Note: the PDK is modified. The flow below ran on IHP SG13G2 with a modified .lib file, in which the cells' delays, pin capacitances and power were randomly rescaled. The results are therefore not those of the original IHP SG13G2. The other PDK files (.lef, .gds, wire RC) are unchanged.

`config.mk`:
```
export PLATFORM = ihp-sg13g2
export DESIGN_NAME = avalon_shell_width_adapter
export DESIGN_NICKNAME = d
export VERILOG_FILES = /design/src/rtl/avalon_shell_width_adapter.sv
export SDC_FILE = /design/constraint.sdc
export NUM_CORES = 1
export LEC_CHECK = 0
export ABC_AREA = 1
export BUFFER_PORTS_ARGS = -buffer_cell sg13g2_buf_2
export CAP_MARGIN = 30
export CORE_ASPECT_RATIO = 0.9
export CORE_MARGIN = 20
export CORE_UTILIZATION = 45
export CTS_BUF_LIST = sg13g2_buf_4
export CTS_CLUSTER_DIAMETER = 200
export DETAILED_ROUTE_END_ITERATION = 7
export LIB_FILES = /design/modified/sg13g2_stdcell_typ_1p20V_25C.lib
export PLACE_DENSITY = 0.64
export RECOVER_POWER = 100
export SYNTH_ARGS = -nofsm -noshare
export SYNTH_HDL_FRONTEND = slang
export SYNTH_SLANG_ARGS = --single-unit
```
`constraint.sdc`:
```
create_clock -name clk -period 10.8 [get_ports clk]
set_clock_uncertainty 0.05 [all_clocks]
set_input_delay 2.16 -clock clk [delete_from_list [all_inputs] [get_ports clk]]
set_output_delay 2.16 -clock clk [all_outputs]
set_load 0.03 [all_outputs]
```
`src/rtl/avalon_shell_width_adapter.sv`:
```
// Purpose: serialise wide Avalon-MM slave accesses into LSB-first narrow design-side beats, and gather narrow read beats back into one wide word.
// Latency: write with k enabled beats k+2 cycles, write with no enabled beats 2 cycles, read RATIO+2 cycles (all minimums).
// Backpressure: avs_s0_waitrequest is high except for the single completion cycle; design waitrequest freezes the current beat.
// Ports: clk/reset (async, active-high); avs_s0_* wide Qsys slave (address, read, write, writedata, byteenable, readdata, waitrequest);
//        avm_design_s0_* narrow master toward the design (address = {word address, beat}, read, write, writedata, readdata, waitrequest).
module avalon_shell_width_adapter #(
    parameter int WIDE_W   = 128,
    parameter int NARROW_W = 8,
    parameter int ADDR_W   = 1
) (
    input  logic                                        clk,
    input  logic                                        reset,
    input  logic [ADDR_W-1:0]                           avs_s0_address,
    input  logic                                        avs_s0_read,
    input  logic                                        avs_s0_write,
    input  logic [WIDE_W-1:0]                           avs_s0_writedata,
    input  logic [WIDE_W/8-1:0]                         avs_s0_byteenable,
    output logic [WIDE_W-1:0]                           avs_s0_readdata,
    output logic                                        avs_s0_waitrequest,
    output logic [ADDR_W+$clog2(WIDE_W/NARROW_W)-1:0]   avm_design_s0_address,
    output logic                                        avm_design_s0_read,
    output logic                                        avm_design_s0_write,
    output logic [NARROW_W-1:0]                         avm_design_s0_writedata,
    input  logic [NARROW_W-1:0]                         avm_design_s0_readdata,
    input  logic                                        avm_design_s0_waitrequest
);

    localparam int RATIO  = WIDE_W / NARROW_W;
    localparam int BEAT_W = $clog2(RATIO);
    localparam int LANES  = NARROW_W / 8;
    localparam int BE_W   = WIDE_W / 8;

    typedef enum logic [1:0] {IDLE, WR_BEAT, RD_BEAT, DONE} state_t;

    state_t              state;
    logic [BEAT_W-1:0]   beat;
    logic [ADDR_W-1:0]   addr_q;
    logic [WIDE_W-1:0]   wdata_q;
    logic [BE_W-1:0]     be_q;
    logic [WIDE_W-1:0]   rbuf;

    // A beat is enabled when any of its byte lanes is enabled.
    function automatic logic [RATIO-1:0] beat_enables(input logic [BE_W-1:0] b);
        logic [RATIO-1:0] en;
        for (int i = 0; i < RATIO; i++) begin
            en[i] = |b[i*LANES +: LANES];
        end
        return en;
    endfunction

    // Returns {found, index} of the lowest enabled beat at or above start.
    // Scanning downwards lets the last hit be the lowest one.
    function automatic logic [BEAT_W:0] first_from(input logic [RATIO-1:0] en, input int start);
        logic              found;
        logic [BEAT_W-1:0] idx;
        found = 1'b0;
        idx   = '0;
        for (int i = RATIO - 1; i >= 0; i--) begin
            if (i >= start && en[i]) begin
                found = 1'b1;
                idx   = BEAT_W'(i);
            end
        end
        return {found, idx};
    endfunction

    logic [BEAT_W:0]     first_hit;
    logic [BEAT_W:0]     next_hit;
    logic [BEAT_W-1:0]   beat_inc;
    logic [WIDE_W-1:0]   rbuf_next;

    always_comb begin
        first_hit = first_from(beat_enables(avs_s0_byteenable), 0);
        next_hit  = first_from(beat_enables(be_q), int'(beat) + 1);
        beat_inc  = beat + 1'b1;
        // The final slice is merged here so the wide word can be loaded
        // on the same edge that accepts the last narrow beat.
        rbuf_next = rbuf;
        rbuf_next[beat*NARROW_W +: NARROW_W] = avm_design_s0_readdata;
    end

    always_ff @(posedge clk or posedge reset) begin
        if (reset) begin
            state                   <= IDLE;
            beat                    <= '0;
            addr_q                  <= '0;
            wdata_q                 <= '0;
            be_q                    <= '0;
            rbuf                    <= '0;
            avs_s0_readdata         <= '0;
            avs_s0_waitrequest      <= 1'b1;
            avm_design_s0_address   <= '0;
            avm_design_s0_read      <= 1'b0;
            avm_design_s0_write     <= 1'b0;
            avm_design_s0_writedata <= '0;
        end else begin
            case (state)
                IDLE: begin
                    // Write wins over a simultaneous (illegal) read.
                    if (avs_s0_write) begin
                        addr_q  <= avs_s0_address;
                        wdata_q <= avs_s0_writedata;
                        be_q    <= avs_s0_byteenable;
                        if (first_hit[BEAT_W]) begin
                            beat                    <= first_hit[BEAT_W-1:0];
                            avm_design_s0_write     <= 1'b1;
                            avm_design_s0_address   <= {avs_s0_address, first_hit[BEAT_W-1:0]};
                            avm_design_s0_writedata <= avs_s0_writedata[first_hit[BEAT_W-1:0]*NARROW_W +: NARROW_W];
                            state                   <= WR_BEAT;
                        end else begin
                            // Nothing to write: complete without touching the design.
                            avs_s0_waitrequest <= 1'b0;
                            state              <= DONE;
                        end
                    end else if (avs_s0_read) begin
                        addr_q                <= avs_s0_address;
                        beat                  <= '0;
                        avm_design_s0_read    <= 1'b1;
                        avm_design_s0_address <= {avs_s0_address, {BEAT_W{1'b0}}};
                        state                 <= RD_BEAT;
                    end
                end

                WR_BEAT: begin
                    if (!avm_design_s0_waitrequest) begin
                        if (next_hit[BEAT_W]) begin
                            beat                    <= next_hit[BEAT_W-1:0];
                            avm_design_s0_address   <= {addr_q, next_hit[BEAT_W-1:0]};
                            avm_design_s0_writedata <= wdata_q[next_hit[BEAT_W-1:0]*NARROW_W +: NARROW_W];
                        end else begin
                            avm_design_s0_write     <= 1'b0;
                            avm_design_s0_writedata <= '0;
                            avs_s0_waitrequest      <= 1'b0;
                            state                   <= DONE;
                        end
                    end
                end

                RD_BEAT: begin
                    if (!avm_design_s0_waitrequest) begin
                        rbuf <= rbuf_next;
                        if (beat == BEAT_W'(RATIO - 1)) begin
                            avm_design_s0_read <= 1'b0;
                            avs_s0_readdata    <= rbuf_next;
                            avs_s0_waitrequest <= 1'b0;
                            beat               <= '0;
                            state              <= DONE;
                        end else begin
                            beat                  <= beat_inc;
                            avm_design_s0_address <= {addr_q, beat_inc};
                        end
                    end
                end

                DONE: begin
                    avs_s0_waitrequest <= 1'b1;
                    state              <= IDLE;
                end

                default: begin
                    state <= IDLE;
                end
            endcase
        end
    end

endmodule

```
`ihp-sg13g2_excerpts/config.mk`:
```
# Some lines of ihp-sg13g2/config.mk
# The design's config.mk overrides what is set with ?=.
export DONT_USE_CELLS += \
sg13g2_lgcp_1 \
sg13g2_sighold \
sg13g2_slgcp_1 \
sg13g2_dfrbp_2
export MIN_ROUTING_LAYER    ?= Metal2
export MAX_ROUTING_LAYER    ?= Metal5
```
`ihp-sg13g2_excerpts/tech.lef`:
```
# Some lines of ihp-sg13g2/lef/sg13g2_tech.lef
LAYER Metal2
  TYPE ROUTING ;
  DIRECTION VERTICAL ;
  PITCH 0.48 ;
  WIDTH 0.20 ;
END Metal2
LAYER Metal3
  TYPE ROUTING ;
  DIRECTION HORIZONTAL ;
  PITCH 0.42 ;
  WIDTH 0.20 ;
END Metal3
LAYER Metal4
  TYPE ROUTING ;
  DIRECTION VERTICAL ;
  PITCH 0.48 ;
  WIDTH 0.20 ;
END Metal4
LAYER Metal5
  TYPE ROUTING ;
  DIRECTION HORIZONTAL ;
  PITCH 0.42 ;
  WIDTH 0.20 ;
END Metal5
# Some lines of ihp-sg13g2/lef/sg13g2_stdcell.lef
SITE CoreSite
  CLASS CORE ;
  SIZE 0.48 BY 3.78 ;
END CoreSite
```
`ihp-sg13g2_excerpts/setRC.tcl`:
```
# Some lines of ihp-sg13g2/setRC.tcl
# Resistance in kohm and capacitance in pF, per um of wire. Final timing uses extracted values instead.
set_layer_rc -layer Metal2 -resistance 2.53519E-03 -capacitance 1.69121E-04
set_layer_rc -layer Metal3 -resistance 1.54329E-03 -capacitance 1.82832E-04
set_layer_rc -layer Metal4 -resistance 6.31424E-04 -capacitance 1.66454E-04
set_layer_rc -layer Metal5 -resistance 6.84051E-04 -capacitance 8.57431E-05
set_wire_rc -signal -resistance 2.07259E-03 -capacitance 1.73072E-04
set_wire_rc -clock -resistance 2.48603E-03 -capacitance 1.44812E-04
```
`ihp-sg13g2_excerpts/modified/cells.lib`:
```
/* Modified .lib (not the original IHP SG13G2 values) */
/* Excerpt of the modified library that the flow read. It holds, for a selection of cell families,
   the type with the most instances after synthesis of the first run. It also covers part of the
   worst setup path after layout of the first run. Some of that path's arcs have their delay table,
   with only the index points near the path's slews and loads. Further tables are examples, with
   their first few index points only. Everything else is left out. */
/* /design/modified/sg13g2_stdcell_typ_1p20V_25C.lib (modified) */
library (sg13g2_stdcell_typ_1p20V_25C) {
  delay_model : table_lookup;
  capacitive_load_unit (1,pf);
  leakage_power_unit : "1pW";
  time_unit : "1ns";
  voltage_unit : "1V";
  input_threshold_pct_fall : 50;
  input_threshold_pct_rise : 50;
  nom_voltage : 1.2;
  output_threshold_pct_fall : 50;
  output_threshold_pct_rise : 50;
  slew_lower_threshold_pct_fall : 20;
  slew_lower_threshold_pct_rise : 20;
  slew_upper_threshold_pct_fall : 80;
  slew_upper_threshold_pct_rise : 80;
  power_lut_template (POWER_7x7ds1) {
    variable_1 : input_transition_time;
    variable_2 : total_output_net_capacitance;
  }
  lu_table_template (TIMING_DELAY_7x7ds1) {
    variable_1 : input_net_transition;
    variable_2 : total_output_net_capacitance;
  }
  power_lut_template (passive_POWER_7x1ds1) {
    variable_1 : input_transition_time;
  }
  cell (sg13g2_a21oi_1) {
    area : 9.072;
    cell_leakage_power : 132.793;
    pin (Y) {
      direction : "output";
      function : "!((A1*A2)+B1)";
      timing () {
        related_pin : "A1";
        timing_sense : negative_unate;
        timing_type : combinational;
        cell_rise (TIMING_DELAY_7x7ds1) {
          index_1 ("0.0186, 0.0966, 0.174");
          index_2 ("0.001, 0.0234, 0.039");
          values ( \
            "0.0548849, 0.209083, 0.314421", \
            "0.0849979, 0.24706, 0.352894", \
            "0.101482, 0.278989, 0.38617" \
          );
        }
      }
      internal_power () {
        related_pin : "B1";
        rise_power (POWER_7x7ds1) {
          index_1 ("0.0186, 0.0966");
          index_2 ("0.001, 0.0234, 0.039");
          values ( \
            "0.00238116, 0.00285625, 0.00281243", \
            "0.00231805, 0.00259201, 0.00264301" \
          );
        }
      }
    }
    pin (A1) {
      direction : "input";
      capacitance : 0.00286322;
    }
    pin (A2) {
      direction : "input";
      capacitance : 0.00289702;
    }
    pin (B1) {
      direction : "input";
      capacitance : 0.00273438;
    }
  }
  cell (sg13g2_buf_1) {
    area : 7.2576;
    cell_leakage_power : 121.349;
    pin (X) {
      direction : "output";
      function : "A";
      timing () {
        related_pin : "A";
        timing_sense : positive_unate;
        timing_type : combinational;
        cell_fall (TIMING_DELAY_7x7ds1) {
          index_1 ("0.0186, 0.0966, 0.174");
          index_2 ("0.001, 0.0234, 0.039, 0.0648");
          values ( \
            "0.0400507, 0.0819972, 0.108508, 0.152128", \
            "0.0649658, 0.108023, 0.134585, 0.178239", \
            "0.08012, 0.124233, 0.150877, 0.194647" \
          );
        }
      }
    }
    pin (A) {
      direction : "input";
      capacitance : 0.00242183;
    }
  }
  cell (sg13g2_dfrbpq_1) {
    area : 48.9888;
    cell_leakage_power : 581.988;
    pin (Q) {
      direction : "output";
      function : "IQ";
      timing () {
        related_pin : "CLK";
        timing_sense : non_unate;
        timing_type : rising_edge;
        cell_rise (TIMING_DELAY_7x7ds1) {
          index_1 ("0.0186, 0.0966, 0.174");
          index_2 ("0.001, 0.0234, 0.039");
          values ( \
            "0.162564, 0.230418, 0.275467", \
            "0.201638, 0.27009, 0.315259", \
            "0.228334, 0.29666, 0.341818" \
          );
        }
      }
    }
    pin (CLK) {
      direction : "input";
      capacitance : 0.00276968;
      internal_power () {
        rise_power (passive_POWER_7x1ds1) {
          index_1 ("0.0186, 0.0966, 0.174");
          values ( \
            "0.0170121, 0.0164172, 0.0164578" \
          );
        }
      }
    }
    pin (D) {
      direction : "input";
      capacitance : 0.00141962;
    }
    pin (RESET_B) {
      direction : "input";
      capacitance : 0.00508666;
    }
    ff (IQ,IQN) {
      clear : "RESET_B'";
      clocked_on : "CLK";
      next_state : "D";
    }
  }
  cell (sg13g2_inv_1) {
    area : 5.4432;
    cell_leakage_power : 63.6332;
    pin (Y) {
      direction : "output";
      function : "!(A)";
      timing () {
        related_pin : "A";
        timing_sense : negative_unate;
        timing_type : combinational;
        cell_fall (TIMING_DELAY_7x7ds1) {
          index_1 ("0.0186, 0.0966");
          index_2 ("0.001, 0.0234");
          values ( \
            "0.0171001, 0.0620475", \
            "0.0341284, 0.101351" \
          );
        }
      }
    }
    pin (A) {
      direction : "input";
      capacitance : 0.0028101;
    }
  }
  cell (sg13g2_mux2_1) {
    area : 18.144;
    cell_leakage_power : 226.632;
    pin (X) {
      direction : "output";
      function : "(!S*A0)+(S*A1)";
      timing () {
        related_pin : "A0";
        timing_sense : positive_unate;
        timing_type : combinational;
        cell_rise (TIMING_DELAY_7x7ds1) {
          index_1 ("0.0186, 0.0966, 0.174");
          index_2 ("0.001, 0.0234");
          values ( \
            "0.093315, 0.176728", \
            "0.135262, 0.219067", \
            "0.163806, 0.248666" \
          );
        }
      }
    }
    pin (A0) {
      direction : "input";
      capacitance : 0.00208541;
    }
    pin (A1) {
      direction : "input";
      capacitance : 0.00216346;
    }
    pin (S) {
      direction : "input";
      capacitance : 0.00378773;
    }
  }
  cell (sg13g2_nand2_1) {
    area : 7.2576;
    cell_leakage_power : 80.4331;
    pin (Y) {
      direction : "output";
      function : "!(A*B)";
      timing () {
        related_pin : "A";
        timing_sense : negative_unate;
        timing_type : combinational;
        cell_rise (TIMING_DELAY_7x7ds1) {
          index_1 ("0.0186, 0.0966");
          index_2 ("0.001, 0.0234");
          values ( \
            "0.0274888, 0.105101", \
            "0.0528838, 0.156711" \
          );
        }
      }
    }
    pin (A) {
      direction : "input";
      capacitance : 0.00216445;
    }
    pin (B) {
      direction : "input";
      capacitance : 0.00223359;
    }
  }
  cell (sg13g2_nor2_1) {
    area : 7.2576;
    cell_leakage_power : 87.8989;
    pin (Y) {
      direction : "output";
      function : "!(A+B)";
      timing () {
        related_pin : "B";
        timing_sense : negative_unate;
        timing_type : combinational;
        cell_fall (TIMING_DELAY_7x7ds1) {
          index_1 ("0.0186, 0.0966, 0.174");
          index_2 ("0.001, 0.0234");
          values ( \
            "0.0162346, 0.054568", \
            "0.0319654, 0.0886379", \
            "0.0403623, 0.114076" \
          );
        }
      }
      internal_power () {
        related_pin : "B";
        rise_power (POWER_7x7ds1) {
          index_1 ("0.0186, 0.0966, 0.174");
          index_2 ("0.001, 0.0234, 0.039");
          values ( \
            "0.00322055, 0.00382292, 0.00382653", \
            "0.00310027, 0.00345773, 0.00350893", \
            "0.00332244, 0.00342583, 0.00345328" \
          );
        }
      }
    }
    pin (A) {
      direction : "input";
      capacitance : 0.0022197;
    }
    pin (B) {
      direction : "input";
      capacitance : 0.00213091;
    }
  }
  cell (sg13g2_nor2b_2) {
    area : 12.7008;
    pin (Y) {
      direction : "output";
      function : "!(A+!B_N)";
      timing () {
        related_pin : "A";
        timing_sense : negative_unate;
        timing_type : combinational;
        cell_rise (TIMING_DELAY_7x7ds1) {
          index_1 ("0.0186, 0.0966, 0.174");
          index_2 ("0.001, 0.0468, 0.078");
          values ( \
            "0.0227342, 0.123519, 0.190248", \
            "0.0379659, 0.14966, 0.216492", \
            "0.0456604, 0.174508, 0.242294" \
          );
        }
      }
    }
    pin (A) {
      direction : "input";
      capacitance : 0.0041403;
    }
    pin (B_N) {
      direction : "input";
      capacitance : 0.00195674;
    }
  }
  cell (sg13g2_nor3_1) {
    area : 9.072;
    pin (Y) {
      direction : "output";
      function : "!(A+B+C)";
      timing () {
        related_pin : "B";
        timing_sense : negative_unate;
        timing_type : combinational;
        cell_fall (TIMING_DELAY_7x7ds1) {
          index_1 ("0.0186, 0.0966, 0.174");
          index_2 ("0.001, 0.0234, 0.039");
          values ( \
            "0.0202465, 0.0568399, 0.0815162", \
            "0.0410924, 0.0913271, 0.117824", \
            "0.0528256, 0.117442, 0.148477" \
          );
        }
      }
    }
    pin (A) {
      direction : "input";
      capacitance : 0.00219802;
    }
    pin (B) {
      direction : "input";
      capacitance : 0.00220625;
    }
    pin (C) {
      direction : "input";
      capacitance : 0.00211609;
    }
  }
  cell (sg13g2_o21ai_1) {
    area : 9.072;
    cell_leakage_power : 178.562;
    pin (Y) {
      direction : "output";
      function : "!((A1+A2)*B1)";
      timing () {
        related_pin : "A1";
        timing_sense : negative_unate;
        timing_type : combinational;
        cell_rise (TIMING_DELAY_7x7ds1) {
          index_1 ("0.0186, 0.0966, 0.174");
          index_2 ("0.001, 0.0234");
          values ( \
            "0.0614942, 0.205737", \
            "0.0877204, 0.235549", \
            "0.104773, 0.261064" \
          );
        }
      }
    }
    pin (A1) {
      direction : "input";
      capacitance : 0.00306811;
    }
    pin (A2) {
      direction : "input";
      capacitance : 0.00303995;
    }
    pin (B1) {
      direction : "input";
      capacitance : 0.00292076;
    }
  }
}
```
(results with the modified .lib)
; ---- Word-level counts from Yosys, hierarchy flattened
; Index checks and enable logic that the tools add are counted.
[totals]
output_inout_bits = 144
in_bits = 158
elab_cells = 194
ff_bits = 423
[classes]
n_eq_ne = 17
n_lt_le_gt_ge = 16
addsub = 3
n_shift = 4
n_reduce_logical = 32
mux = 109
bitwise_logic = 1
[op_table]
columns = cell, count
row1 = $shiftx 128x8->8, 2
row2 = $mux 4, 39
row3 = $bwmux 128, 1
row4 = $shift 8x34->128 const A, 1
row5 = $shiftx 8x34->128, 1
row6 = $mux 1, 44
row7 = $ge 4x5->1 const A, 8
row8 = $mux 5, 7
row9 = $neg 7->34, 1
row10 = $mux 8, 4
row11 = $ne 2x2->1 const B, 11
row12 = $ge 3x5->1 const A, 4
row13 = $logic_and 1x1->1, 16
row14 = $pmux 8 s2, 1
row15 = $pmux 5 s3, 1
row16 = $reduce_and 5->1, 3
row17 = $mux 2, 7
row18 = $pmux 4 s3, 1
row19 = $reduce_and 6->1, 2
row20 = $ge 1x5->1 const A, 2
row21 = $ge 2x5->1 const A, 2
row22 = $pmux 2 s4, 1
row23 = $reduce_and 7->1, 1
row24 = $ne 3x3->1 const B, 2
row25 = other kinds (14), 20

; ---- Depth between registers and ports, before layout
; Gate-level depths: netlist of the first run.
[logic_depth]
ltp_word = 23
depth_mapped = 29
ltp_nobuf = 24

; ---- Worst setup path after synthesis of the first run
; Ideal clock, no wire load.
[synth_timing]
kind = input to register
start = input avs_s0_byteenable[8]
end = register avm_design_s0_writedata[0]
cell_stages = 15
setup_time_ns = 0.121
path_buffers = 2
arrival_time_ns = 2.996
required_time_ns = 10.629
path_slack_ns = 7.634
path_cell_list = nor2_1 -> nand2_1 -> nor2b_1 -> nor2b_1 -> nor2_1 -> buf_2 -> buf_2 -> mux2_1 -> a21oi_1 -> nor2_1 -> nor3_1 -> nor3_1 -> nor2_1 -> nor2b_1 -> nor2b_2
[synth_via]
elab_chain_cells = 13
elab_cells_between_ends = 24
cone_classes = eq/ne (1) / shift (1) / mux (21) / reduce/logical (1)
[synth_rtl]
columns = element, line
row1 = from (decl), 17  ; input logic [WIDE_W/8-1:0] avs_s0_byteenable,
row2 = $mux 4 (9 in a row), 59  ; if (i >= start && en[i]) begin
row3 = $shiftx 128x8->8, 108  ; avm_design_s0_writedata <= avs_s0_writedata[first_hit[BEAT_W-1:0]*NARROW_W +: NARROW_W];
row4 = $mux 8, 104  ; if (first_hit[BEAT_W]) begin
row5 = $mux 8, 100  ; if (avs_s0_write) begin
row6 = $pmux 8 s2, 97  ; case (state)
row7 = to (signal assigned), 108
row8 = to (signal assigned), 129  ; avm_design_s0_writedata <= wdata_q[next_hit[BEAT_W-1:0]*NARROW_W +: NARROW_W];
row9 = to (decl), 23  ; output logic [NARROW_W-1:0] avm_design_s0_writedata,
; Several ways; a longest one is shown, not always the timed one. The select of a mux whose other input is x is not followed.
; A chain may end at the register's enable or synchronous reset.

; ---- Worst setup path after layout of the first run
[layout_timing]
start = input avs_s0_byteenable[15]
end = register avm_design_s0_writedata[3]
[layout_via]
elab_chain_cells = 20
elab_cells_between_ends = 38
cone_classes = eq/ne (1) / shift (1) / mux (35) / reduce/logical (1)
[layout_rtl]
columns = element, line
row1 = $mux 4 (16 in a row), 59
row2 = $shiftx 128x8->8, 108
row3 = $mux 8, 104
row4 = $mux 8, 100
row5 = $pmux 8 s2, 97
; Several ways; a longest one is shown, not always the timed one. The select of a mux whose other input is x is not followed.

; ---- Use of the excerpt's cells after synthesis of the first run
[synth_cells_by_type]
columns = lib_cell, count, area_um2
row1 = nor2_1, 695, 5044.0
row2 = dfrbpq_1, 414, 20281.4
row3 = a21oi_1, 348, 3157.1
row4 = inv_1, 283, 1540.4
row5 = nand2_1, 124, 899.9
row6 = o21ai_1, 117, 1061.4
row7 = nor3_1, 113, 1025.1
row8 = buf_1, 106, 769.3
row9 = mux2_1, 90, 1633.0
row10 = nor2b_2, 7, 88.9
row11 = types not in the excerpt (16), 290, 3194.7
row12 = all cells, 2587, 38695.3

; ---- Cell delays on the worst setup path of the routed design of the first run
; With extracted wires. A load is pins plus wire; the timer also models wire resistance, so a delay can differ from the table's value at that load.
[layout_path_start]
kind = input to register
input_arrival_ns = 2.1600
[layout_path_arcs]
columns = lib_cell, arc, edges, input_wire_delay_ns, in_slew_ns, fanout, load_cap_pF, arc_delay_ns
row1 = buf_1, A to X, rise to rise, 0.0000, 0.0001, 2, 0.0062, 0.0433
row2 = inv_1, A to Y, rise to fall, 0.0000, 0.0256, 2, 0.0183, 0.0546
row3 = nor2_1, B to Y, fall to rise, 0.0002, 0.0533, 1, 0.0027, 0.0413
row4 = nor2_1, B to Y, rise to fall, 0.0000, 0.0346, 1, 0.0030, 0.0232
row5 = nor2_1, B to Y, fall to rise, 0.0000, 0.0155, 1, 0.0241, 0.1259
row6 = nor2_1, B to Y, rise to fall, 0.0010, 0.1553, 1, 0.0030, 0.0446
row7 = nor2_1, B to Y, fall to rise, 0.0000, 0.0303, 1, 0.0033, 0.0389
row8 = nor2_1, B to Y, rise to fall, 0.0000, 0.0345, 1, 0.0024, 0.0222
row9 = nor2_1, B to Y, fall to rise, 0.0000, 0.0142, 1, 0.0030, 0.0340
row10 = nor2_1, B to Y, rise to fall, 0.0000, 0.0312, 1, 0.0025, 0.0216
row11 = nor2_1, B to Y, fall to rise, 0.0000, 0.0146, 1, 0.0034, 0.0357
row12 = nor2_1, B to Y, rise to fall, 0.0000, 0.0334, 1, 0.0029, 0.0227
row13 = [... 2 more ...], n/a, n/a, n/a, n/a, n/a, n/a, n/a
row14 = nor2_1, B to Y, fall to rise, 0.0001, 0.0335, 1, 0.0168, 0.0995
row15 = nor2_1, B to Y, rise to fall, 0.0004, 0.1130, 1, 0.0027, 0.0383
row16 = nor2_1, B to Y, fall to rise, 0.0000, 0.0248, 8, 0.0666, 0.3074
row17 = buf_1, A to X, rise to rise, 0.0045, 0.4086, 8, 0.0290, 0.1747
row18 = inv_1, A to Y, rise to fall, 0.0001, 0.0959, 3, 0.0087, 0.0571
row19 = buf_1, A to X, fall to fall, 0.0001, 0.0398, 7, 0.0289, 0.0982
row20 = nor2_1, B to Y, fall to rise, 0.0003, 0.0724, 1, 0.0105, 0.0821
row21 = nor3_1, B to Y, rise to fall, 0.0002, 0.0798, 1, 0.0042, 0.0433
row22 = nor3_1, C to Y, fall to rise, 0.0000, 0.0384, 1, 0.0032, 0.0598
row23 = nor2_1, B to Y, rise to fall, 0.0000, 0.0605, 1, 0.0019, 0.0266
row24 = nor2b_1, B_N to Y, fall to fall, 0.0000, 0.0274, 1, 0.0050, 0.0536
row25 = nor2b_2, A to Y, fall to rise, 0.0000, 0.0216, 1, 0.0027, 0.0271
[layout_capture]
arrival_time_ns = 3.8885
required_time_ns = 10.9623
path_slack_ns = 7.0738

(results with the modified .lib)
==> key figures, run 1 <==
Outcome
  • Status: finished, final reports clean

Route
  • DRT Pass-1 Iters: 5
  • Wire length per cell: 31.2 µm
  • Metal4 wire length: 3510 µm
  • Antenna violation net count after detailed routing: 0
  • Metal2 WL: 45,400 µm
  • WL final: 95,500 µm
  • Vias per cell: a little over 6
  • DR WL Metal3: 46,400 µm
  • DR top layer: Metal5
  • Post-route DRC violation count: 0
  • Initial DRC Count: 889
  • DR vias: 18,800

CTS
  • CTS buffer count: 61
  • CTS Hold Bufs: 0
  • CTS resizes: 0
  • Post-CTS Setup Inserts: 0
  • Max Buffers Root-to-Sink: 3
  • Clock tree sinks: 414
  • Clock latency at the later pin of the worst-skew pair: roughly 0.35 ns
  • Reg clk slew, reported paths: 0.04 ns
  • H-tree depth: 3
  • CTS tree: built
  • Clk root buf: buf_4

Floorplan
  • Die ar.: ~110,000 µm²
  • N_taps: 0
  • Die Width: around 350 µm
  • I/O pin count: between 300 and 400
  • Initial core utilization: 0.461
  • Die H: between 300 and 400 µm
  • FP Rows: 72
  • Core area: 84,000 µm²

Layout
  • Ant. Diodes: 0
  • Storage element area: between 20,000 and 25,000 µm²
  • Fillers: 5,082
  • Area of the multi-input gates: 15,000 µm²
  • Fin util: 0.505
  • P&R area growth vs syn: 9.72%
  • Share of cells above drive strength 1: 0.0838
  • Non-filler cells, final: 3,066
  • Post-layout net count: 3,221

Timing
  • Final Max Slew Viols: 0
  • Crit share post-route: 0.345
  • Fin crit period: 3.73 ns
  • Worst slew margin: 0.837
  • Max-fanout violation count: 0
  • Final setup fails: 0
  • Final setup TNS: 0 ns
  • Final Hold Viols: 0
  • RSZ-0062 raised after global routing: no
  • Slew @ Worst Pin: 0.409 ns
  • Fmax: 268 MHz

Power and ir drop
  • Pwr/cell area: 165 nW/µm²
  • Peak VDD IR: 2410 µV
  • Tot Pwr: between 7 and 8 mW
  • Static Leak: 2460 nW

Setup path
  • WP data arrival: 3.89 ns
  • Worst Setup End Kind: flip-flop
  • Crit Path Class: input pin to flip-flop
  • Element type at the critical path start: input pin
  • CP max stage delay: 0.31 ns
  • CP most frequent cell: nor2_1
  • Req. time, crit path: 10.96 ns
  • Slowest cell on the critical path: nor2_1
  • Worst Path Max Fanout: 8

Synth
  • Sequential fraction of the synthesis area: 0.524
  • Syn Inst Count: between 2,000 and 3,000
  • Largest family of logic cells by synthesized area: simple AND/OR/NAND/NOR gates
  • Syn_area_per_cell: 15.0 µm²
  • Syn Nets: between 2,000 and 3,000
  • Synthesis Warnings: 1
  • Post-synthesis mux area share: 0.0422
  • Post-synth design cell area: about 39,000 µm²
  • Synth Register Bits: about 410
  • Post-synthesis compound-gate area fraction: 0.131
  • Main flop type after synthesis: dfrbpq_1
  • Count of cell types in the netlist: 26
  • Simple logic cell fraction of the synthesized area: 0.216
  • Post-synthesis xor/xnor area fraction: 0

Global routing
  • First-pass GRT wire length: around 140,000 µm
  • Vias in the first global route: roughly 19,000
  • Initial antenna violation count: 0
  • GRT Residual Overflow: 0
  • Global Route Usage Sum: 0.109
  • Largest net degree at the start of global routing: 9

Place
  • DPL Wire Length: around 80,000 µm
  • Gp weighted congestion: between 0.5 and 0.6
  • Post-Place Cells: 3,000
  • Port Buffers: approximately 300

Run
  • Max-cap violations: 0

Min path
  • Worst Hold Class: flip-flop to flip-flop
cells by family after synthesis:
kind of cell,Yosys count
AO/OA/AOI/OAI,539
buffers and inverters,468
flip-flops,414
multiplexers,90
AND/OR/NAND/NOR,1076
flip-flops by register name (all words and copies together) (netlist names):
register and count:
addr_q 1, avm_design_s0_address 5, avm_design_s0_read 1, avm_design_s0_write 1
avm_design_s0_writedata 8, avs_s0_readdata 128, avs_s0_waitrequest 1, be_q 15
beat 4, rbuf 120, state 2, wdata_q 128
power by group:
| group | internal, mW | switching (mW) |
|---|---|---|
| logic | 0.876 | 1.17 |
| registers | 4.26 | 0.134 |
| clock network | 0.230 | 0.350 |
cell usage after synthesis (10+ instances only):
cell / number / area share
nor2_1: 695 / 0.13
buf_1: 106 / 0.020
a21oi_1: 348 / 0.082
nor2b_1: 98 / 0.023
nor2_2: 19 / 0.0053
nor3_1: 113 / 0.026
nand2_1: 124 / 0.023
a22oi_1: 59 / 0.017
inv_2: 10 / 0.0019
buf_8: 17 / 0.010
nand3_1: 11 / 0.0026
buf_2: 35 / 0.0082
buf_4: 11 / 0.0041
dfrbpq_1: 414 / 0.52
mux2_1: 90 / 0.042
o21ai_1: 117 / 0.027
inv_1: 283 / 0.040
layout make-up:
cell class,instances,area share
timing repair buffer,582,0.106
inverter,299,0.0400
clock inverter,1,0.000171
clock buffer,65,0.0222
sequential,414,0.478
multi-input combinational,1705,0.354
worst max-delay path, delay by kind of cell:
| kind | cells | cell delay (ns) |
|---|---|---|
| buffers and inverters | 5 | 0.42 |
| and+or+nand+nor | 21 | 1.28 |
through the flow:
step                      cell area [µm²]  setup WS, ns  hold slack (ns)
after floorplan                     38700          2.34            0.219
after global placement              41800          6.73            0.231
after detailed placement            41800          6.76            0.234
after CTS                           42800          7.12            0.247
after global routing                42500          6.96            0.256
final                               42500          7.07            0.243
per-layer routing:
| layer | vias up | global-route usage |
|---|---|---|
| Metal1 | 9570 | - |
| Metal4 | 12 | 0.00313 |
| Metal3 | 447 | 0.193 |
| Metal2 | 8810 | 0.244 |
| Metal5 | - | 0.000703 |
final timing paths:
check / depth (start not counted) / startpoint / slack [ns] / end
max: 26 / avs_s0_byteenable[15] / 7.07 / avm_design_s0_writedata[3]$_DFFE_PP0P_
min in group asynchronous: 2 / reset / 2.09 / avs_s0_readdata[59]$_DFFE_PP0P_
min: 2 / avm_design_s0_read$_DFFE_PP0P_ / 0.24 / avm_design_s0_read$_DFFE_PP0P_
min reg2reg: 2 / avm_design_s0_read$_DFFE_PP0P_ / 0.24 / avm_design_s0_read$_DFFE_PP0P_
max in group asynchronous: 11 / reset / 7.20 / avs_s0_readdata[71]$_DFFE_PP0P_
max reg2reg: 25 / beat[3]$_DFFE_PP0P_ / 8.36 / avm_design_s0_writedata[4]$_DFFE_PP0P_
placed cells by master (no fill, tap or decap), drive strengths merged:
cell | netlist | layout
nor2 | 714 | 714
buf | 169 | 647
dfrbpq | 414 | 414
a21oi | 351 | 351
inv | 299 | 300
nand2 | 128 | 128
o21ai | 117 | 117
nor3 | 115 | 115
nor2b | 105 | 105
mux2 | 90 | 90
a22oi | 59 | 59
nand3 | 11 | 11
a21o | 9 | 9
nand2b | 3 | 3
a221oi | 3 | 3
Note: power is estimated with default switching activity, not from simulation.
==> run 2, diff against run 1 <==
--- a/config.mk
+++ b/config.mk
@@ -15,7 +15,7 @@
 export CTS_CLUSTER_DIAMETER = 200
 export DETAILED_ROUTE_END_ITERATION = 7
 export LIB_FILES = /design/modified/sg13g2_stdcell_typ_1p20V_25C.lib
-export PLACE_DENSITY = 0.64
+export PLACE_DENSITY = 0.67
 export RECOVER_POWER = 100
 export SYNTH_ARGS = -nofsm -noshare
 export SYNTH_HDL_FRONTEND = slang
==> constraint.sdc (replaced) <==
create_clock -name clk -period 3.2 [get_ports clk]
set_clock_uncertainty 0.05 [all_clocks]
set_input_delay 0.64 -clock clk [delete_from_list [all_inputs] [get_ports clk]]
set_output_delay 0.64 -clock clk [all_outputs]
set_load 0.03 [all_outputs]
(results with the modified .lib)
==> run 2 against run 1 <==
  * Utilization about the same
  * Final cell count increased by 0.13%
  * Combinational power increased to 3.4 times the previous value
  * Clock power increased to 3.4 times the previous value
  * Largest power group unchanged
  * Critical endpoint is now avm_design_s0_writedata[2]$_DFFE_PP0P_
  * Setup slack got worse by 6.4 ns
  * Worst hold slack improved by 0.0025 ns
==> key figures, run 2 (synthesis results as in run 1) <==
Outcome
  • Status: finished, final reports clean (unchanged)

Place
  • Pre-CTS setup slack: 0.821 ns (was 6.76 ns)
  • Port Buffers: 301 (unchanged)
  • Gp weighted congestion: 0.553 (was 0.549)
  • DPL Wire Length: 78,000 µm (was 78,500 µm)
  • Post-Place Cells: 3,004 (was 3,000)

Power and ir drop
  • Peak VDD IR: 7180 µV (was 2410 µV)
  • Static Leak: 2470 nW (was 2460 nW)
  • Pwr/cell area: 558 nW/µm² (was 165 nW/µm²)

Timing
  • Slack of the critical path: 0.630 ns (was 7.07 ns)
  • Worst slew margin: 0.836 (was 0.837)
  • Crit share post-route: 0.803
  • Final setup fails: 0 (unchanged)
  • Fin crit period: 2.57 ns
  • Slew @ Worst Pin: 0.412 ns (was 0.409 ns)
  • RSZ-0062 raised after global routing: no (unchanged)
  • Final Hold Viols: 0 (unchanged)
  • Max-fanout violation count: 0 (unchanged)
  • Fmax: 389 MHz
  • Final setup TNS: 0 ns (unchanged)
  • Final Max Slew Viols: 0 (unchanged)

Setup path
  • Slowest cell on the critical path: nor2_1 (unchanged)
  • Req. time, crit path: 3.38 ns (was 10.96 ns)
  • CP max stage delay: 0.27 ns (was 0.31 ns)
  • Worst Path Max Fanout: 8 (unchanged)
  • WP data arrival: 2.75 ns (was 3.89 ns)
  • Worst Setup End Kind: flip-flop (unchanged)
  • Element type at the critical path start: flip-flop (was input pin)
  • CP most frequent cell: nor2_1 (unchanged)
  • Crit Path Class: flip-flop to flip-flop (was input pin to flip-flop)

Layout
  • Most frequent cells in the layout: 705 x nor2_1, 428 x buf_1, 414 x dfrbpq_1, 350 x a21oi_1, 284 x inv_1 (was 699 x nor2_1, 439 x buf_1, 414 x dfrbpq_1, 348 x a21oi_1, 284 x inv_1)
  • P&R area growth vs syn: 9.75% (was 9.72%)
  • Post-layout net count: 3,225 (was 3,221)
  • Non-filler cells, final: 3,070 (was 3,066)
  • Ant. Diodes: 0 (unchanged)
  • Biggest regs: avs_s0_readdata x128, wdata_q x128, rbuf x120 (unchanged)
  • Most common cell after layout, fill and taps aside: nor2_1 (unchanged)
  • Share of cells above drive strength 1: 0.0850 (was 0.0838)

CTS
  • CTS buffer count: 61 (unchanged)
  • CTS Hold Bufs: 0 (unchanged)
  • CTS tree: built (unchanged)
  • Clock tree sinks: 414 (unchanged)
  • CTS resizes: 0 (unchanged)
  • Clk root buf: buf_4 (unchanged)
  • H-tree depth: 3 (unchanged)
  • Clock latency at the later pin of the worst-skew pair: 0.34 ns (was 0.35 ns)
  • Reg clk slew, reported paths: 0.05 ns (was 0.04 ns)
  • Post-CTS Setup Inserts: 0 (unchanged)
  • Max Buffers Root-to-Sink: 3 (unchanged)

Global routing
  • GRT Residual Overflow: 0 (unchanged)
  • Largest net degree at the start of global routing: 9 (unchanged)
  • Global Route Usage Sum: 0.109 (about the same)
  • Initial antenna violation count: 0 (unchanged)
  • Vias in the first global route: 19,300 (about the same)
  • First-pass GRT wire length: 142,000 µm (about the same)

Floorplan
  • I/O pin count: 302 (unchanged)
  • Initial core utilization: 0.461 (unchanged)
  • FP Rows: 72 (unchanged)
  • Core area: 84,000 µm² (unchanged)
  • Die H: 318 µm (unchanged)
  • Die Width: 349 µm (unchanged)
  • N_taps: 0 (unchanged)
  • Die ar.: 111,000 µm² (unchanged)

Route
  • Vias per cell: 6.09 (was 6.14)
  • DRT Pass-1 Iters: 5 (unchanged)
  • Wire length per cell: 31.0 µm (was 31.2 µm)
  • DR vias: 18,700 (was 18,800)
  • WL final: 95,100 µm (was 95,500 µm)
  • Post-route DRC violation count: 0 (unchanged)
  • Antenna violation net count after detailed routing: 0 (unchanged)
  • Initial DRC Count: 923 (was 889)

Min path
  • Worst Hold Class: flip-flop to flip-flop (unchanged)

Run
  • Max-cap violations: 0 (unchanged)
run 2: cell type report:
cell class / instances / area [µm²]
Fill cell: 5027 / 41500
Sequential cell: 414 / 20300
Multi-Input combinational cell: 1705 / 15000
Timing Repair Buffer: 586 / 4550
Inverter: 299 / 1690
Clock buffer: 65 / 943
Clock inverter: 1 / 7.26
run 2: critical path: cells and delay by family, from the launching register on:
family	cells	cell delay [ns]
simple gates	19	1.23
flops	1	0.24
buf+inv	9	0.93
run 2: power breakdown:
group,total (mW),switching [mW],internal [mW]
logic,6.94,3.98,2.96
registers,14.8,0.434,14.4
clock network,1.96,1.18,0.777
total,23.7,5.60,18.1
run 2: per-stage QoR:
stage | power [mW] | hold slack, ns | area, µm² | util
2_1_floorplan | 20.1 | 0.219 | 38700 | -
3_3_place_gp | 21.7 | 0.228 | 41900 | 0.498
3_5_place_dp | 21.8 | 0.228 | 41900 | 0.498
4_1_cts | 23.7 | 0.244 | 42800 | 0.510
5_1_grt | 24.7 | 0.256 | 42500 | 0.506
6_report | 23.7 | 0.246 | 42500 | 0.506
run 2: path summary, 6_finish.rpt:
kind / start / slack (ns) / cells after the start / to
worst max-delay path: beat[1]$_DFFE_PP0P_ / 0.63 / 28 / avm_design_s0_writedata[2]$_DFFE_PP0P_
max in group asynchronous: reset / 1.59 / 7 / avs_s0_readdata[102]$_DFFE_PP0P_
worst min-delay path: wdata_q[99]$_DFFE_PP0P_ / 0.25 / 2 / wdata_q[99]$_DFFE_PP0P_
worst min register to register: wdata_q[99]$_DFFE_PP0P_ / 0.25 / 2 / wdata_q[99]$_DFFE_PP0P_
worst max register to register: beat[1]$_DFFE_PP0P_ / 0.63 / 28 / avm_design_s0_writedata[2]$_DFFE_PP0P_
min in group asynchronous: reset / 0.78 / 3 / avs_s0_readdata[12]$_DFFE_PP0P_
run 2: per-layer routing:
metal | vias up | global-route usage | wire (µm)
Metal3 | 402 | 0.200 | 47600
Metal1 | 9571 | - | -
Metal2 | 8709 | 0.237 | 44900
Metal4 | 14 | 0.00276 | 2440
Metal5 | - | 0 | 199
==> run 3, diff against run 2 <==
--- a/config.mk
+++ b/config.mk
@@ -15,7 +15,7 @@
 export CTS_CLUSTER_DIAMETER = 200
 export DETAILED_ROUTE_END_ITERATION = 7
 export LIB_FILES = /design/modified/sg13g2_stdcell_typ_1p20V_25C.lib
-export PLACE_DENSITY = 0.67
+export PLACE_DENSITY = 0.64
 export RECOVER_POWER = 100
 export SYNTH_ARGS = -nofsm -noshare
 export SYNTH_HDL_FRONTEND = slang
==> constraint.sdc (replaced) <==
create_clock -name clk -period 2.4 [get_ports clk]
set_clock_uncertainty 0.05 [all_clocks]
set_input_delay 0.48 -clock clk [delete_from_list [all_inputs] [get_ports clk]]
set_output_delay 0.48 -clock clk [all_outputs]
set_load 0.03 [all_outputs]
(results with the modified .lib)
==> run 3 against run 2 <==
  * Fmax increased by 22%
  * Register-to-register slack got worse by 0.33 ns
  * Die area unchanged
  * Sequential share of layout area decreased by 0.19 points
  * First-iteration DRC count increased by 12%
  * Sequential power increased by 34%
  * Wire length increased by 0.29%
  * Global-route usage increased by 0.051 points
  * Design area increased by 0.41%
  * Power increased by 33%
  * Clock-buffer cell count unchanged
  * Critical endpoint is now beat[3]$_DFFE_PP0P_
  * Largest power group unchanged
==> key figures, run 3 (synthesis results as in run 1) <==
Global routing
  • Gr busiest metal: Metal2 (unchanged)
  • Metal4 usage: 0.00193 (was 0.00276)
  • Initial antenna violation count: 0 (unchanged)
  • First-pass GRT wire length: 142,000 µm (about the same)
  • Vias in the first global route: 19,500 (was 19,300)
  • GRT Residual Overflow: 0 (unchanged)
  • Largest net degree at the start of global routing: 9 (unchanged)
  • GR Metal3 Demand/Resource: 0.198 (was 0.200)
  • Metal2 GRT Util: 0.242 (was 0.237)
  • Global Route Usage Sum: 0.110 (was 0.109)

Setup path
  • Cell Chain, Critical Path: nor2_2 > inv_4 > nor2_2 > nand2_1 > nor2_2 > nand2b_2 > nand2b_2 > nor2_1 > nor2_1 > a21oi_2 > nor2_1 > inv_4 > nor2_2 > inv_1 > nor2_1 > a21oi_2 > inv_2
  • Critical path buffers and inverters: 4 (was 9)
  • Worst Path Max Fanout: 7 (was 8)
  • Reg-to-Reg End: beat[3]$_DFFE_PP0P_ (was avm_design_s0_writedata[2]$_DFFE_PP0P_)
  • Worst Setup End Kind: flip-flop (unchanged)
  • CP max stage delay: 0.31 ns (was 0.27 ns)
  • R2r setup slk: 0.30 ns (was 0.63 ns)
  • WP data arrival: 2.27 ns (was 2.75 ns)
  • R2R cell count: 17 (was 28)
  • Req. time, crit path: 2.57 ns (was 3.38 ns)
  • Element type at the critical path start: flip-flop (unchanged)
  • Crit path from: beat[1]$_DFFE_PP0P_ (unchanged)
  • Crit Path Class: flip-flop to flip-flop (unchanged)
  • Slowest cell on the critical path: nand2_1 (was nor2_1)
  • FF-to-FF Start: beat[1]$_DFFE_PP0P_ (unchanged)
  • CP top delay family: simple AND/OR/NAND/NOR gates (unchanged)

Timing
  • Final setup TNS: 0 ns (unchanged)
  • Final Hold Viols: 0 (unchanged)
  • Fmax: 476 MHz (was 389 MHz)
  • Final setup fails: 0 (unchanged)
  • Max-fanout violation count: 0 (unchanged)
  • Slack of the critical path: 0.301 ns (was 0.630 ns)
  • Fin crit period: 2.10 ns (was 2.57 ns)
  • RSZ-0062 raised after global routing: no (unchanged)
  • Final Max Slew Viols: 0 (unchanged)
  • Slew @ Worst Pin: 0.409 ns (was 0.412 ns)
  • Crit share post-route: 0.875 (was 0.803)
  • Worst slew margin: 0.837 (was 0.836)

Floorplan
  • Die H: 318 µm (unchanged)
  • Die Width: 349 µm (unchanged)
  • I/O pin count: 302 (unchanged)
  • Die ar.: 111,000 µm² (unchanged)
  • N_taps: 0 (unchanged)
  • Initial core utilization: 0.461 (unchanged)
  • Core area: 84,000 µm² (unchanged)
  • FP Rows: 72 (unchanged)

Power and ir drop
  • Static Leak: 2470 nW (about the same)
  • Pwr/cell area: 740 nW/µm² (was 558 nW/µm²)
  • Peak VDD IR: 13,500 µV (was 7180 µV)

Layout
  • Share of cells above drive strength 1: 0.0887 (was 0.0850)
  • Most frequent cells in the layout: 700 x nor2_1, 440 x buf_1, 414 x dfrbpq_1, 348 x a21oi_1, 285 x inv_1 (was 705 x nor2_1, 428 x buf_1, 414 x dfrbpq_1, 350 x a21oi_1, 284 x inv_1)
  • P&R area growth vs syn: 10.2% (was 9.75%)
  • Biggest regs: avs_s0_readdata x128, wdata_q x128, rbuf x120 (unchanged)
  • Fillers: 5,016 (was 5,027)
  • Post-layout net count: 3,243 (was 3,225)
  • Most common cell after layout, fill and taps aside: nor2_1 (unchanged)
  • Ant. Diodes: 0 (unchanged)

Route
  • Antenna violation net count after detailed routing: 0 (unchanged)
  • Wire length per cell: 30.9 µm (was 31.0 µm)
  • Initial DRC Count: 1,030 (was 923)
  • Vias per cell: 6.08 (was 6.09)
  • WL final: 95,400 µm (was 95,100 µm)
  • DRT Pass-1 Iters: 5 (unchanged)
  • Post-route DRC violation count: 0 (unchanged)
  • DR vias: 18,800 (was 18,700)

Min path
  • Worst Hold Path Cells: 2 (unchanged)
  • Startpoint of the worst hold path: wdata_q[85]$_DFFE_PP0P_ (was wdata_q[99]$_DFFE_PP0P_)
  • Worst Hold Path EP: wdata_q[85]$_DFFE_PP0P_ (was wdata_q[99]$_DFFE_PP0P_)
  • Worst Hold Class: flip-flop to flip-flop (unchanged)

Place
  • Pre-CTS setup slack: 0.213 ns (was 0.821 ns)
  • DPL Wire Length: 78,100 µm (was 78,000 µm)
  • Gp weighted congestion: 0.545 (was 0.553)
  • Port Buffers: 301 (unchanged)

CTS
  • Clock tree sinks: 414 (unchanged)
  • Post-CTS Setup Inserts: 0 (unchanged)
  • CTS Hold Bufs: 0 (unchanged)
  • CTS tree: built (unchanged)
  • Reg clk slew, reported paths: 0.04 ns (was 0.05 ns)
  • CTS buffer count: 61 (unchanged)
  • Clock latency at the later pin of the worst-skew pair: 0.35 ns (was 0.34 ns)
  • Clk root buf: buf_4 (unchanged)
  • Max Buffers Root-to-Sink: 3 (unchanged)
  • H-tree depth: 3 (unchanged)
  • CTS resizes: 0 (unchanged)

Run
  • Max-cap violations: 0 (unchanged)

Outcome
  • Status: finished, final reports clean (unchanged)
-- run 3: layout make-up --
type                    count  area, µm²  share of cell area
clock buffers              65        943              0.0221
flip-flops and latches    414      20300               0.476
multi-input cells        1705      15000               0.353
clock inverters             1       7.26            0.000170
repair buffers            604       4690               0.110
inverters                 299       1690              0.0395
-- run 3: metal layers --
metal / wire [µm] / up-vias / share of wire
Metal1: - / 9607 / -
Metal5: 74 / - / 0.00078
Metal2: 45200 / 8729 / 0.47
Metal4: 3090 / 4 / 0.032
Metal3: 47100 / 433 / 0.49
-- run 3: where the power goes --
group	internal (mW)	switching, mW
combinational	4.00	5.13
sequential	19.2	0.632
clock	1.04	1.57
-- run 3: worst register-to-register path, stage delays in order, from the launching register on --
cell and delay [ns]:
dfrbpq_1 0.24, nor2_2 0.09, inv_4 0.04, nor2_2 0.04, nand2_1 0.31, nor2_2 0.15, nand2b_2 0.16, nand2b_2 0.11
nor2_1 0.03, nor2_1 0.10, a21oi_2 0.05, nor2_1 0.13, inv_4 0.05, nor2_2 0.09, inv_1 0.11, nor2_1 0.13
a21oi_2 0.07, inv_2 0.03
-- run 3: worst max path at each step --
stage | endpoint | slack, ns | cells after the start
after floorplan | addr_q$_DFFE_PP0P_ | 0.10 | 1
after detailed placement | avm_design_s0_writedata[2]$_DFFE_PP0P_ | 0.21 | 19
final | beat[3]$_DFFE_PP0P_ | 0.30 | 17
after CTS | avm_design_s0_writedata[2]$_DFFE_PP0P_ | 0.39 | 25
after global routing | beat[3]$_DFFE_PP0P_ | 0.12 | 16
after global placement | avm_design_s0_writedata[2]$_DFFE_PP0P_ | 0.18 | 19
-- run 3: through the flow --
step	power [mW]	cell area [µm²]	std cells	hold slack (ns)	utilization
2_1_floorplan	26.8	38700	2587	0.219	-
3_3_place_gp	28.9	42000	3022	0.232	0.500
3_5_place_dp	29.0	42000	3022	0.234	0.500
4_1_cts	31.5	43000	3088	0.211	0.512
5_1_grt	32.8	42600	3088	0.191	0.508
6_report	31.5	42600	3088	0.244	0.508
